<file path="src/rtl/reset_seq.sv">
// Staggered peripheral reset release controller: releases NUM_STAGES resets one at a time, ce-paced.
// Optional: define RESET_SEQ_SKIP_MASKED_EN to release masked stages without waiting out a delay slot.
`timescale 1ns/1ps
module reset_seq #(
  parameter logic [4:0]  BASE_ADDR  = 5'h1d,
  parameter int unsigned NUM_STAGES = 4,
  parameter logic [3:0]  DFL_DELAY  = 4'd4
) (
  input  logic                  clk,
  input  logic                  rst_n,
  input  logic                  ce,
  input  logic                  start,
  input  logic                  assert_all,
  input  logic [NUM_STAGES-1:0] stage_mask,
  input  logic [4:0]            csr_a,
  input  logic [7:0]            csr_di,
  input  logic                  csr_we,
  output logic [7:0]            csr_do,
  output logic [NUM_STAGES-1:0] rst_out,
  output logic                  busy,
  output logic                  done
);

  localparam int unsigned IDX_W  = (NUM_STAGES > 1) ? $clog2(NUM_STAGES) : 1;
  localparam int unsigned CNT_W  = 4;
  localparam int unsigned CNT_XW = CNT_W + 1;
  localparam logic [4:0]  ADDR_HOLD = 5'(BASE_ADDR + 5'd1);
  localparam logic [IDX_W-1:0] LAST_IDX = IDX_W'(NUM_STAGES - 1);

  typedef enum logic [1:0] {
    ST_IDLE = 2'd0,
    ST_WAIT = 2'd1,
    ST_DONE = 2'd2
  } state_t;

  state_t                state_q, state_d;
  logic [IDX_W-1:0]      idx_q, idx_d;
  logic [CNT_W-1:0]      cnt_q, cnt_d;
  logic [NUM_STAGES-1:0] released_q, released_d;
  logic                  busy_q, busy_d;
  logic                  done_q, done_d;
  logic [CNT_W-1:0]      delay_q;
  logic [NUM_STAGES-1:0] hold_q;

  logic                  sel_main;
  logic                  sel_hold;
  logic                  restart_wr;
  logic                  go;
  logic [CNT_W-1:0]      delay_eff;
  logic [CNT_XW-1:0]     cnt_inc;
  logic                  skip;
  logic                  slot_done;
  logic                  unused_csr_di;

  // CSR decode; restart bit behaves exactly like a start pulse
  assign sel_main   = (csr_a == BASE_ADDR);
  assign sel_hold   = (csr_a == ADDR_HOLD);
  assign restart_wr = csr_we & sel_main & csr_di[5];
  assign go         = start | restart_wr;
  assign unused_csr_di = ^{csr_di[7:6], csr_di[4]};

  // delay of zero is treated as one tick; widened compare never wraps when delay drops
  assign delay_eff = (delay_q == '0) ? CNT_W'(1) : delay_q;
  assign cnt_inc   = CNT_XW'(cnt_q) + CNT_XW'(1);

`ifdef RESET_SEQ_SKIP_MASKED_EN
  assign skip = stage_mask[idx_q];
`else
  assign skip = 1'b0;
`endif

  assign slot_done = skip | (ce & (cnt_inc >= {1'b0, delay_eff}));

  always_ff @(posedge clk or negedge rst_n) begin
    if (!rst_n) begin
      state_q    <= ST_IDLE;
      idx_q      <= '0;
      cnt_q      <= '0;
      released_q <= '0;
      busy_q     <= 1'b0;
      done_q     <= 1'b0;
    end else begin
      state_q    <= state_d;
      idx_q      <= idx_d;
      cnt_q      <= cnt_d;
      released_q <= released_d;
      busy_q     <= busy_d;
      done_q     <= done_d;
    end
  end

  always_comb begin
    state_d    = state_q;
    idx_d      = idx_q;
    cnt_d      = cnt_q;
    released_d = released_q;
    busy_d     = busy_q;
    done_d     = done_q;

    case (state_q)
      ST_IDLE: begin
        released_d = '0;
        if (go) begin
          state_d = ST_WAIT;
          idx_d   = '0;
          cnt_d   = '0;
          busy_d  = 1'b1;
          done_d  = 1'b0;
        end
      end
      ST_WAIT: begin
        if (slot_done) begin
          released_d[idx_q] = 1'b1;
          cnt_d             = '0;
          if (idx_q == LAST_IDX) begin
            state_d = ST_DONE;
            busy_d  = 1'b0;
            done_d  = 1'b1;
          end else begin
            idx_d = idx_q + IDX_W'(1);
          end
        end else if (ce) begin
          cnt_d = cnt_q + CNT_W'(1);
        end
      end
      ST_DONE: begin
        if (go) begin
          state_d    = ST_WAIT;
          released_d = '0;
          idx_d      = '0;
          cnt_d      = '0;
          busy_d     = 1'b1;
          done_d     = 1'b0;
        end
      end
      default: begin
        state_d    = ST_IDLE;
        released_d = '0;
        busy_d     = 1'b0;
        done_d     = 1'b0;
      end
    endcase

    // assert_all overrides everything, including a same-cycle start or restart
    if (assert_all) begin
      state_d    = ST_IDLE;
      released_d = '0;
      idx_d      = '0;
      cnt_d      = '0;
      busy_d     = 1'b0;
      done_d     = 1'b0;
    end
  end

  // CSR-writable configuration
  always_ff @(posedge clk or negedge rst_n) begin
    if (!rst_n) begin
      delay_q <= DFL_DELAY;
      hold_q  <= '0;
    end else if (csr_we) begin
      if (sel_main) delay_q <= csr_di[CNT_W-1:0];
      if (sel_hold) hold_q  <= csr_di[NUM_STAGES-1:0];
    end
  end

  always_comb begin
    csr_do = 8'h00;
    if (sel_main) begin
      csr_do = {busy_q, done_q, 1'b0, 1'b0, delay_q};
    end else if (sel_hold) begin
      csr_do = 8'(hold_q);
    end
  end

  assign rst_out = ~released_q | hold_q | stage_mask;
  assign busy    = busy_q;
  assign done    = done_q;

endmodule

</file>
<file path="config.mk">
export PLATFORM = ihp-sg13g2
export DESIGN_NAME = reset_seq
export DESIGN_NICKNAME = d
export VERILOG_FILES = /design/src/rtl/reset_seq.sv
export SDC_FILE = /design/constraint.sdc
export NUM_CORES = 1
export LEC_CHECK = 0
export ABC_AREA = 0
export ABC_CLOCK_PERIOD_IN_PS = 950
export BUFFER_PORTS_ARGS = -buffer_cell sg13g2_buf_2
export CORE_AREA = 17 17 86 89
export DETAILED_ROUTE_END_ITERATION = 12
export DIE_AREA = 0 0 103 106
export GPL_TIMING_DRIVEN = 0
export MAX_ROUTING_LAYER = Metal4
export PLACE_DENSITY = 0.71
export SLEW_MARGIN = 30
export SYNTH_ARGS = -nofsm -noshare
export SYNTH_HDL_FRONTEND = slang
export SYNTH_SLANG_ARGS = --single-unit
</file>
<file path="constraint.sdc">
create_clock -name clk -period 0.95 [get_ports clk]
set_input_delay 0.0475 -clock clk [delete_from_list [all_inputs] [get_ports clk]]
set_output_delay 0.0475 -clock clk [all_outputs]
set_load 0.02 [all_outputs]
</file>
; ---- Word level (Yosys, flattened, before mapping)
; Index checks and enable logic that the tools add are counted.
[word_totals]
regBits = 22
elab_cells = 77
[op_classes]
n_addsub = 3
magnitude_cmp = 3
n_eq_ne = 11
mux = 33
n_bitwise = 8
reduce_logical = 11
[ops]
columns = operator, n
row1 = $mux W4, 8
row2 = $mux W2, 8
row3 = $pmux W4 S2, 2
row4 = $ne A3 B3 Y1 const B, 4
row5 = $or A4 B4 Y4, 3
row6 = $eq A5 B5 Y1 const B, 2
row7 = $mux W1, 9
row8 = $mux W8, 1
row9 = $pmux W2 S2, 2
row10 = $reduce_and A2 Y1, 3
row11 = $reduce_and A3 Y1, 2
row12 = $add A4 B1 Y5 const B, 1
row13 = $ge A5 B4 Y1, 1
row14 = $add A4 B1 Y4 const B, 1
row15 = $eq A2 B2 Y1 const B, 2
row16 = $logic_not A4 Y1, 1
row17 = $ne A4 B4 Y1 const B, 1
row18 = $not A4 Y4, 1
row19 = $pmux W1 S2, 2
row20 = $reduce_and A4 Y1, 1
row21 = $and A1 B1 Y1, 3
row22 = $lt A2 B3 Y1 const B, 1
row23 = $ne A3 B1 Y1 const B, 1
row24 = $reduce_bool A3 Y1, 1
row25 = other kinds (8), 8

; ---- Longest topological paths before layout
; Gate-level depths: netlist of run 1.
[logic_depth]
ltp_word = 8
ltp_mapped = 6

; ---- Worst setup path after synthesis of run 1
; No wires, ideal clock.
[synth_timing]
path_kind = flip-flop to flip-flop
start = register cnt_q[1]
end = register released_q[0]
setup_time_ns = 0.129
arrival_time_ns = 0.910
required_time_ns = 0.821
slack_ns = -0.089
stages_incl_launch_ff = 6
n_path_buf = 0
period_less_slack_ns = 1.039
cell_sequence = dfrbpq_1 > and3_1 > o21ai_1 > a22oi_1 > o21ai_1 > o21ai_1
[synth_between]
elab_chain_len = 5
[synth_lines]
columns = element, line_no
row1 = "start, declared", 38  ; logic [CNT_W-1:0] cnt_q, cnt_d;
row2 = "start signal, assigned", 85  ; cnt_q <= cnt_d;
row3 = $add A4 B1 Y5, 64  ; assign cnt_inc = CNT_XW'(cnt_q) + CNT_XW'(1);
row4 = $ge A5 B4 Y1, 72  ; assign slot_done = skip | (ce & (cnt_inc >= {1'b0, delay_eff}));
row5 = $and A1 B1 Y1, 72
row6 = $ne A3 B3 Y1 (no source line), -
row7 = $reduce_and A2 Y1 (no source line), -
row8 = "end signal, assigned", 86  ; released_q <= released_d;
row9 = "end, declared", 39  ; logic [NUM_STAGES-1:0] released_q, released_d;
; No other way between the ends.
; A chain may end at the register's enable or synchronous reset.

; ---- Worst setup path in the final report of run 1
; Same ends and word-level chain as after synthesis.

==> results of run 1 <==
[cells by family after synthesis]
group	after synthesis
AND/OR/NAND/NOR	57
AO/OA/AOI/OAI	38
other	1
buffers and inverters	13
XOR/XNOR	1
flip-flops	20
multiplexers	8
[metal layers]
metal   track usage (%)  vias up  share of wire (%)
Metal4                0        0                6.3
Metal3             9.56       48                 43
Metal5                -        -                  0
Metal2             17.4      519                 50
Metal1                -      617                  -
[how the worst min path moves through the flow]
stage | endpoint | slack, ns | depth (start not counted)
global route | delay_q[1] | 0.003 | 2
detailed placement | delay_q[2] | 0.21 | 2
CTS | delay_q[1] | 0.03 | 2
floorplan | delay_q[2] | 0.13 | 1
global placement | delay_q[2] | 0.21 | 2
finish | delay_q[1] | 0.04 | 2
[flip-flops by register name, indices dropped and copies added (netlist names)]
signal	flops
cnt_q	4
state_q	2
released_q	4
idx_q	2
hold_q	4
delay_q	4
[worst max-delay path, stage by stage, from the launching register on]
cell	delay, ns
dfrbpq_2	0.24
and3_2	0.17
buf_1	0.08
nand2_1	0.09
a21oi_2	0.12
o21ai_1	0.10
buf_4	0.10
o21ai_1	0.07
[cells in the mapped netlist]
library cell,instances
dfrbpq_1,20
o21ai_1,20
nand2_1,11
inv_1,10
nand2b_1,10
nor2_1,10
a21oi_1,8
mux2_1,8
a22oi_1,6
and2_1,4
nand3b_1,4
nor2b_1,4
nor3_1,4
a21o_1,3
and3_1,3
buf_1,2
nor4_1,2
a221oi_1,1
buf_4,1
nand3_1,1
nand4_1,1
nor3_2,1
or2_1,1
or3_1,1
tielo,1
xor2_1,1
[placed cells by master, fill, tap and decap left out, types with 2 or more instances in the layout]
| cell type | count |
|---|---|
| nor2_2 | 3 |
| and3_1 | 2 |
| nand2_1 | 11 |
| o21ai_1 | 20 |
| inv_1 | 10 |
| and2_1 | 3 |
| a21oi_1 | 6 |
| nor3_1 | 3 |
| a21o_1 | 3 |
| dfrbpq_1 | 15 |
| tielo | 2 |
| a22oi_1 | 6 |
| nor3_2 | 2 |
| nor2b_1 | 3 |
| buf_1 | 23 |
| a21oi_2 | 2 |
| dfrbpq_2 | 5 |
| nand3b_1 | 4 |
| mux2_1 | 8 |
| buf_4 | 3 |
| nor2_1 | 7 |
| nand2b_1 | 10 |
| buf_2 | 38 |
[power by group through the flow]
stage          sequential (W)  clock [W]  combinational, W
5_1_grt               0.00132   0.000392          0.000293
3_3_place_gp          0.00132          0          0.000224
3_5_place_dp          0.00133          0          0.000234
2_1_floorplan         0.00131          0          0.000157
6_report              0.00131   0.000337          0.000265
4_1_cts               0.00131   0.000349          0.000253
[through the flow]
stage | setup TNS (ns) | util (%) | hold WS (ns) | instances
floorplan | -0.254 | - | 0.129 | 139
global placement | -2.25 | 52.0 | 0.206 | 170
detailed placement | -2.68 | 52.6 | 0.206 | 174
CTS | -1.09 | 56.3 | 0.0321 | 192
global route | -2.45 | 58.4 | 0.00350 | 201
finish | -1.53 | 58.4 | 0.0406 | 201
[repair_timing]
| item | CTS | global route |
|---|---|---|
| setup buffers | 9 | 9 |
| pin swaps | 9 | 9 |
| hold endpoints to repair | 1 | 0 |
| hold buffers | 1 | 0 |
| gates resized for setup | 7 | 5 |
| setup endpoints to repair | 12 | 17 |
| gates cloned | 0 | 0 |
[final cells by class]
| type | instances | share of cell area [%] |
|---|---|---|
| repair buffers | 54 | 17.4 |
| multi-input cells | 104 | 40.3 |
| plain buffers | 3 | 1.06 |
| clock buffers | 8 | 2.46 |
| flip-flops and latches | 20 | 36.3 |
| tie cells | 2 | 0.532 |
| inverters | 10 | 2.00 |
==> results by group, run 1 <==
Floorplan
  – I/O pins: 37
  – Number of tap cells inserted: 0
  – Placeable Area: 4670 um^2
  – DIE HEIGHT: 106 um
  – Initial Util: 45.5%
  – Die Wd: 103 um
  – Die area: 10900 um^2
  – Row count: 18

Place
  – Final Wtd Congestion: 0.632
  – Dpl ws: -0.237 ns
  – Hpwl dp: 3.60 mm
  – Placed cell area: 2460 um^2
  – Port bufs: 31

Global routing
  – Largest net degree at the start of global routing: 9
  – Grt total ovfl: 0
  – Initial antenna violation count: 0
  – Vias in the first global route: 1106
  – First-pass GRT wire length: 7.46 mm
  – GRT Overall Usage: 9.07%

Min path
  – Hold_sp: csr_di[1]
  – Hold crit path type: input pin to register

Synthesis
  – Compound-Gate Fraction of Synth Area: 17.5%
  – Sequential-to-total area share from yosys stat: 46.2%
  – Synth Warn #: 1
  – Post-synth top area share: 46.2%
  – Synth cell types: 26
  – Synth area leader: dfrbpq_1
  – XOR/XNOR share of the synthesized area: 0.684%
  – Largest family of logic cells by synthesized area: simple AND/OR/NAND/NOR gates
  – Simple-Gate Fraction of Synth Area: 24.5%
  – Post-synthesis cell area: 2120 um^2
  – Cells after synthesis: 138
  – Mean Syn Cell Area: 15.4 um^2
  – Post-synthesis register bit count: 20
  – Area contributors post-synth: dfrbpq_1 (46%), o21ai_1 (8.5%), mux2_1 (6.8%)
  – Mux share of post-synthesis cell area: 6.84%

Final layout
  – Multi-input logic area: 1100 um^2
  – Net count, final: 223
  – FF+latch area: 989 um^2
  – Fillers: 258
  – Post-route cell area: 2730 um^2
  – Share of cells above drive strength 1: 28.4%
  – Synth-to-layout area growth: 28.5%
  – Antenna diode count: 0

Setup path
  – Critical path arrival: 1.17 ns
  – CP Launch Point: cnt_q[1]
  – Flop2flop setup slack: -0.15 ns
  – Nature of the critical path startpoint: register
  – Critical path capture point type: register
  – Reg2reg end: released_q[0]
  – CP required: 1.02 ns
  – CP Max Fanout: 7
  – Reg2Reg Depth: 7
  – Destination of the critical timing path: released_q[0]
  – R2R Path Start: cnt_q[1]
  – Setup Crit Path Kind: register to register

Clocking
  – Bufs on Longest Clock Path: 2
  – Clock transition at path regs: 0.07 ns
  – CTS tree: done
  – Clk sinks: 20
  – Cts bufs inserted: 5
  – Clk Latency, worst-skew pair: 0.20 ns
  – Htree depth: 2
  – CTS root buffer: buf_2

Drt
  – Residual DRC count: 0
  – DRT iter0 DRCs: 87
  – Routed length per instance: 24.7 um
  – Metal3 wire len: 2.16 mm
  – Wl on Metal2: 2.50 mm
  – Metal4 wire len: 315 um
  – Drt pass-1 iters: 4
  – Final antenna-violating net count: 0
  – Vias per cell: 5.89
  – Via count: 1184
  – Post-Route WL: 4.97 mm

STA
  – Final worst slack: -0.152 ns
  – Worst Clk Skew: 0.0120 ns
  – RSZ-0062 raised after global routing: yes
  – Slew headroom: 90.4%
  – Max-fanout violation count: 0
  – # setup viols final: 12
  – Period utilization: 116%
  – Fmax: 908 MHz
  – Final min period: 1.10 ns
  – Final Max Slew Viols: 0
  – Slew @ Worst Pin: 0.239 ns
  – Final hold vios: 0

Power and ir drop
  – Switching part of the total: 20.1%
  – Peak VDD IR: 3.12 mV
  – Pint: 0.00153 W
  – Tot Pwr: 0.00191 W
  – Leakage: 136 nW
  – Sw Pwr: 0.000385 W
  – Clock power share: 17.6%
  – Comb power frac: 13.9%
  – Pwr Density: 701 nW/um^2
  – Flop pwr share: 68.5%

Outcome
  – Failing checks: negative setup slack
  – Status: finished with violations

Run
  – Max cap viols: 0
No activity file was read; power rests on OpenSTA's default activity.
==> run 2: changes to the inputs <==
ABC_CLOCK_PERIOD_IN_PS = 1200   (was 950)
CORE_AREA = 17 17 82 85   (was 17 17 86 89)
DIE_AREA = 0 0 99 102   (was 0 0 103 106)
PLACE_DENSITY = 0.76   (was 0.71)
clock period = 1.2 ns   (was 0.95 ns; I/O delays follow)
==> run 2 against run 1 <==
  * The run now ends clean
  * Critical endpoint unchanged
  * Largest power group unchanged
  * Power decreased by 24%
  * Clock-buffer cell count decreased by 3
  * Critical path type unchanged
  * Clock power decreased by 35%
==> results by group, run 2 (same netlist as run 1, synthesis figures left out) <==
Outcome
  – Status: finished clean (was finished with violations)

Setup path
  – Worst path max stage delay: 0.24 ns (about the same)
  – Critical path capture point type: register (unchanged)
  – Setup Crit Path Kind: register to register (unchanged)
  – Critical path arrival: 1.18 ns (was 1.17 ns)
  – CP required: 1.27 ns (was 1.02 ns)
  – Nature of the critical path startpoint: register (unchanged)
  – Critical-path cell list: and3_1, o21ai_1, a22oi_1, buf_1, o21ai_1, buf_4, o21ai_1 (was and3_2, buf_1, nand2_1, a21oi_2, o21ai_1, buf_4, o21ai_1)
  – Highest-delay cell along the critical path: dfrbpq_2 (unchanged)
  – CP Max Fanout: 8 (was 7)
  – Most used cell, CP: o21ai_1 (unchanged)

Clocking
  – CTS root buffer: buf_2 (unchanged)
  – Htree depth: 2 (unchanged)
  – # hold bufs at CTS: 0 (was 1)
  – Clk Latency, worst-skew pair: 0.20 ns (about the same)
  – Cts bufs inserted: 5 (unchanged)
  – Clk sinks: 20 (unchanged)
  – Clock transition at path regs: 0.06 ns (was 0.07 ns)
  – Bufs on Longest Clock Path: 2 (unchanged)
  – CTS tree: done (unchanged)

STA
  – Worst Clk Skew: 0.0110 ns (was 0.0120 ns)
  – Slew headroom: 90.0% (was 90.4%)
  – Period utilization: 92.4% (was 116%)
  – Final Max Slew Viols: 0 (unchanged)
  – Final min period: 1.11 ns (was 1.10 ns)
  – Final hold vios: 0 (unchanged)
  – Slew @ Worst Pin: 0.250 ns (was 0.239 ns)
  – Fmax: 902 MHz (was 908 MHz)
  – Max-fanout violation count: 0 (unchanged)
  – # setup viols final: 0 (was 12)

Min path
  – Hold crit path type: input pin to register (unchanged)

Drt
  – Vias per cell: 6.12 (was 5.89)
  – Highest routed layer: Metal4 (unchanged)
  – Metal4 wire len: 114 um (was 315 um)
  – Via count: 1120 (was 1184)
  – Drt pass-1 iters: 4 (unchanged)
  – Residual DRC count: 0 (unchanged)
  – Routed length per instance: 23.6 um (was 24.7 um)
  – Metal3 wire len: 2.05 mm (was 2.16 mm)
  – Wl on Metal2: 2.15 mm (was 2.50 mm)
  – Post-Route WL: 4.32 mm (was 4.97 mm)
  – Final antenna-violating net count: 0 (unchanged)
  – DRT iter0 DRCs: 106 (was 87)

Power and ir drop
  – Pwr Density: 572 nW/um^2 (was 701 nW/um^2)
  – Peak VDD IR: 7.78 mV (was 3.12 mV)
  – Leakage: 111 nW (was 136 nW)

Final layout
  – Util after Layout: 61.5% (was 58.4%)
  – FF+latch area: 987 um^2 (was 989 um^2)
  – Multi-input logic area: 1060 um^2 (was 1100 um^2)
  – Post-route cell area: 2540 um^2 (was 2730 um^2)
  – Net count, final: 208 (was 223)
  – Antenna diode count: 0 (unchanged)
  – Most common cell after layout, fill and taps aside: buf_2 (unchanged)
  – Synth-to-layout area growth: 19.7% (was 28.5%)
  – Share of cells above drive strength 1: 25.1% (was 28.4%)
  – Most frequent cells in the layout: buf_2 (37), o21ai_1 (20), dfrbpq_1 (16) (was buf_2 (38), buf_1 (23), o21ai_1 (20))
  – Fillers: 226 (was 258)

Global routing
  – GRT Overall Usage: 8.62% (was 9.07%)
  – Initial antenna violation count: 0 (unchanged)
  – Largest net degree at the start of global routing: 9 (unchanged)
  – First-pass GRT wire length: 6.90 mm (was 7.46 mm)
  – Vias in the first global route: 1153 (was 1106)
  – Grt total ovfl: 0 (unchanged)

Place
  – Final Wtd Congestion: 0.615 (was 0.632)
  – Placed cell area: 2440 um^2 (was 2460 um^2)
  – Hpwl dp: 3.37 mm (was 3.60 mm)
  – Port bufs: 31 (unchanged)

Floorplan
  – Row count: 17 (was 18)
  – Placeable Area: 4130 um^2 (was 4670 um^2)
  – Die Wd: 99 um (was 103 um)
  – Initial Util: 51.4% (was 45.5%)
  – I/O pins: 37 (unchanged)
  – Number of tap cells inserted: 0 (unchanged)
  – DIE HEIGHT: 102 um (was 106 um)
  – Die area: 10100 um^2 (was 10900 um^2)

Run
  – Max cap viols: 0 (unchanged)
run 2: path summary, 6_finish.rpt:
kind,from,to,slack [ns],cells past startpoint
setup / recovery,cnt_q[1],released_q[0],0.09,7
hold / removal,csr_di[2],delay_q[2],0.02,2
setup reg to reg,cnt_q[1],released_q[0],0.09,7
hold reg to reg,released_q[2],released_q[2],0.31,2
max in group asynchronous,rst_n,delay_q[0],0.59,3
min in group asynchronous,rst_n,state_q[0],0.04,1
run 2: layout make-up:
| class | count | share of cell area [%] |
|---|---|---|
| timing repair buffer | 39 | 13.7 |
| buffer | 3 | 1.14 |
| inverter | 10 | 2.14 |
| tie | 2 | 0.571 |
| multi-input combinational | 104 | 41.8 |
| clock buffer | 5 | 1.79 |
| sequential | 20 | 38.9 |
run 2: worst max-delay path: cells and delay by family, from the launching register on:
family          cells  cell delay, ns
compound gates      4            0.35
buf+inv             2            0.20
flops               1            0.24
simple gates        1            0.17
run 2: power breakdown:
group / internal [W] / total (W) / switching (W)
clock: 0.0000828 / 0.000219 / 0.000136
combinational: 0.000103 / 0.000196 / 0.0000932
sequential: 0.000989 / 0.00104 / 0.0000483
total: 0.00117 / 0.00145 / 0.000278
run 2: repair_timing:
| item | CTS | global route |
|---|---|---|
| resized for setup | 0 | 6 |
| pin swaps | 2 | 2 |
| setup endpoints to repair | 5 | 12 |
| cloned | 0 | 0 |
| setup buffers | 3 | 1 |
run 2: stage by stage:
step	power [W]	setup slack, ns	hold slack [ns]	cells	TNS (ns)
after floorplan	0.00116	0.161	0.141	139	0
after global placement	0.00122	-0.0147	0.223	170	-0.0667
after detailed placement	0.00123	-0.0619	0.224	174	-0.266
after CTS	0.00145	0.00516	0.0163	182	0
after global routing	0.00152	-0.00198	0.00397	183	-0.00198
final	0.00145	0.0910	0.0210	183	0
run 2: per-layer routing:
metal   up-vias  GRT usage [%]
Metal2      505           14.9
Metal4        0              0
Metal5        -              -
Metal1      584              -
Metal3       31           10.5
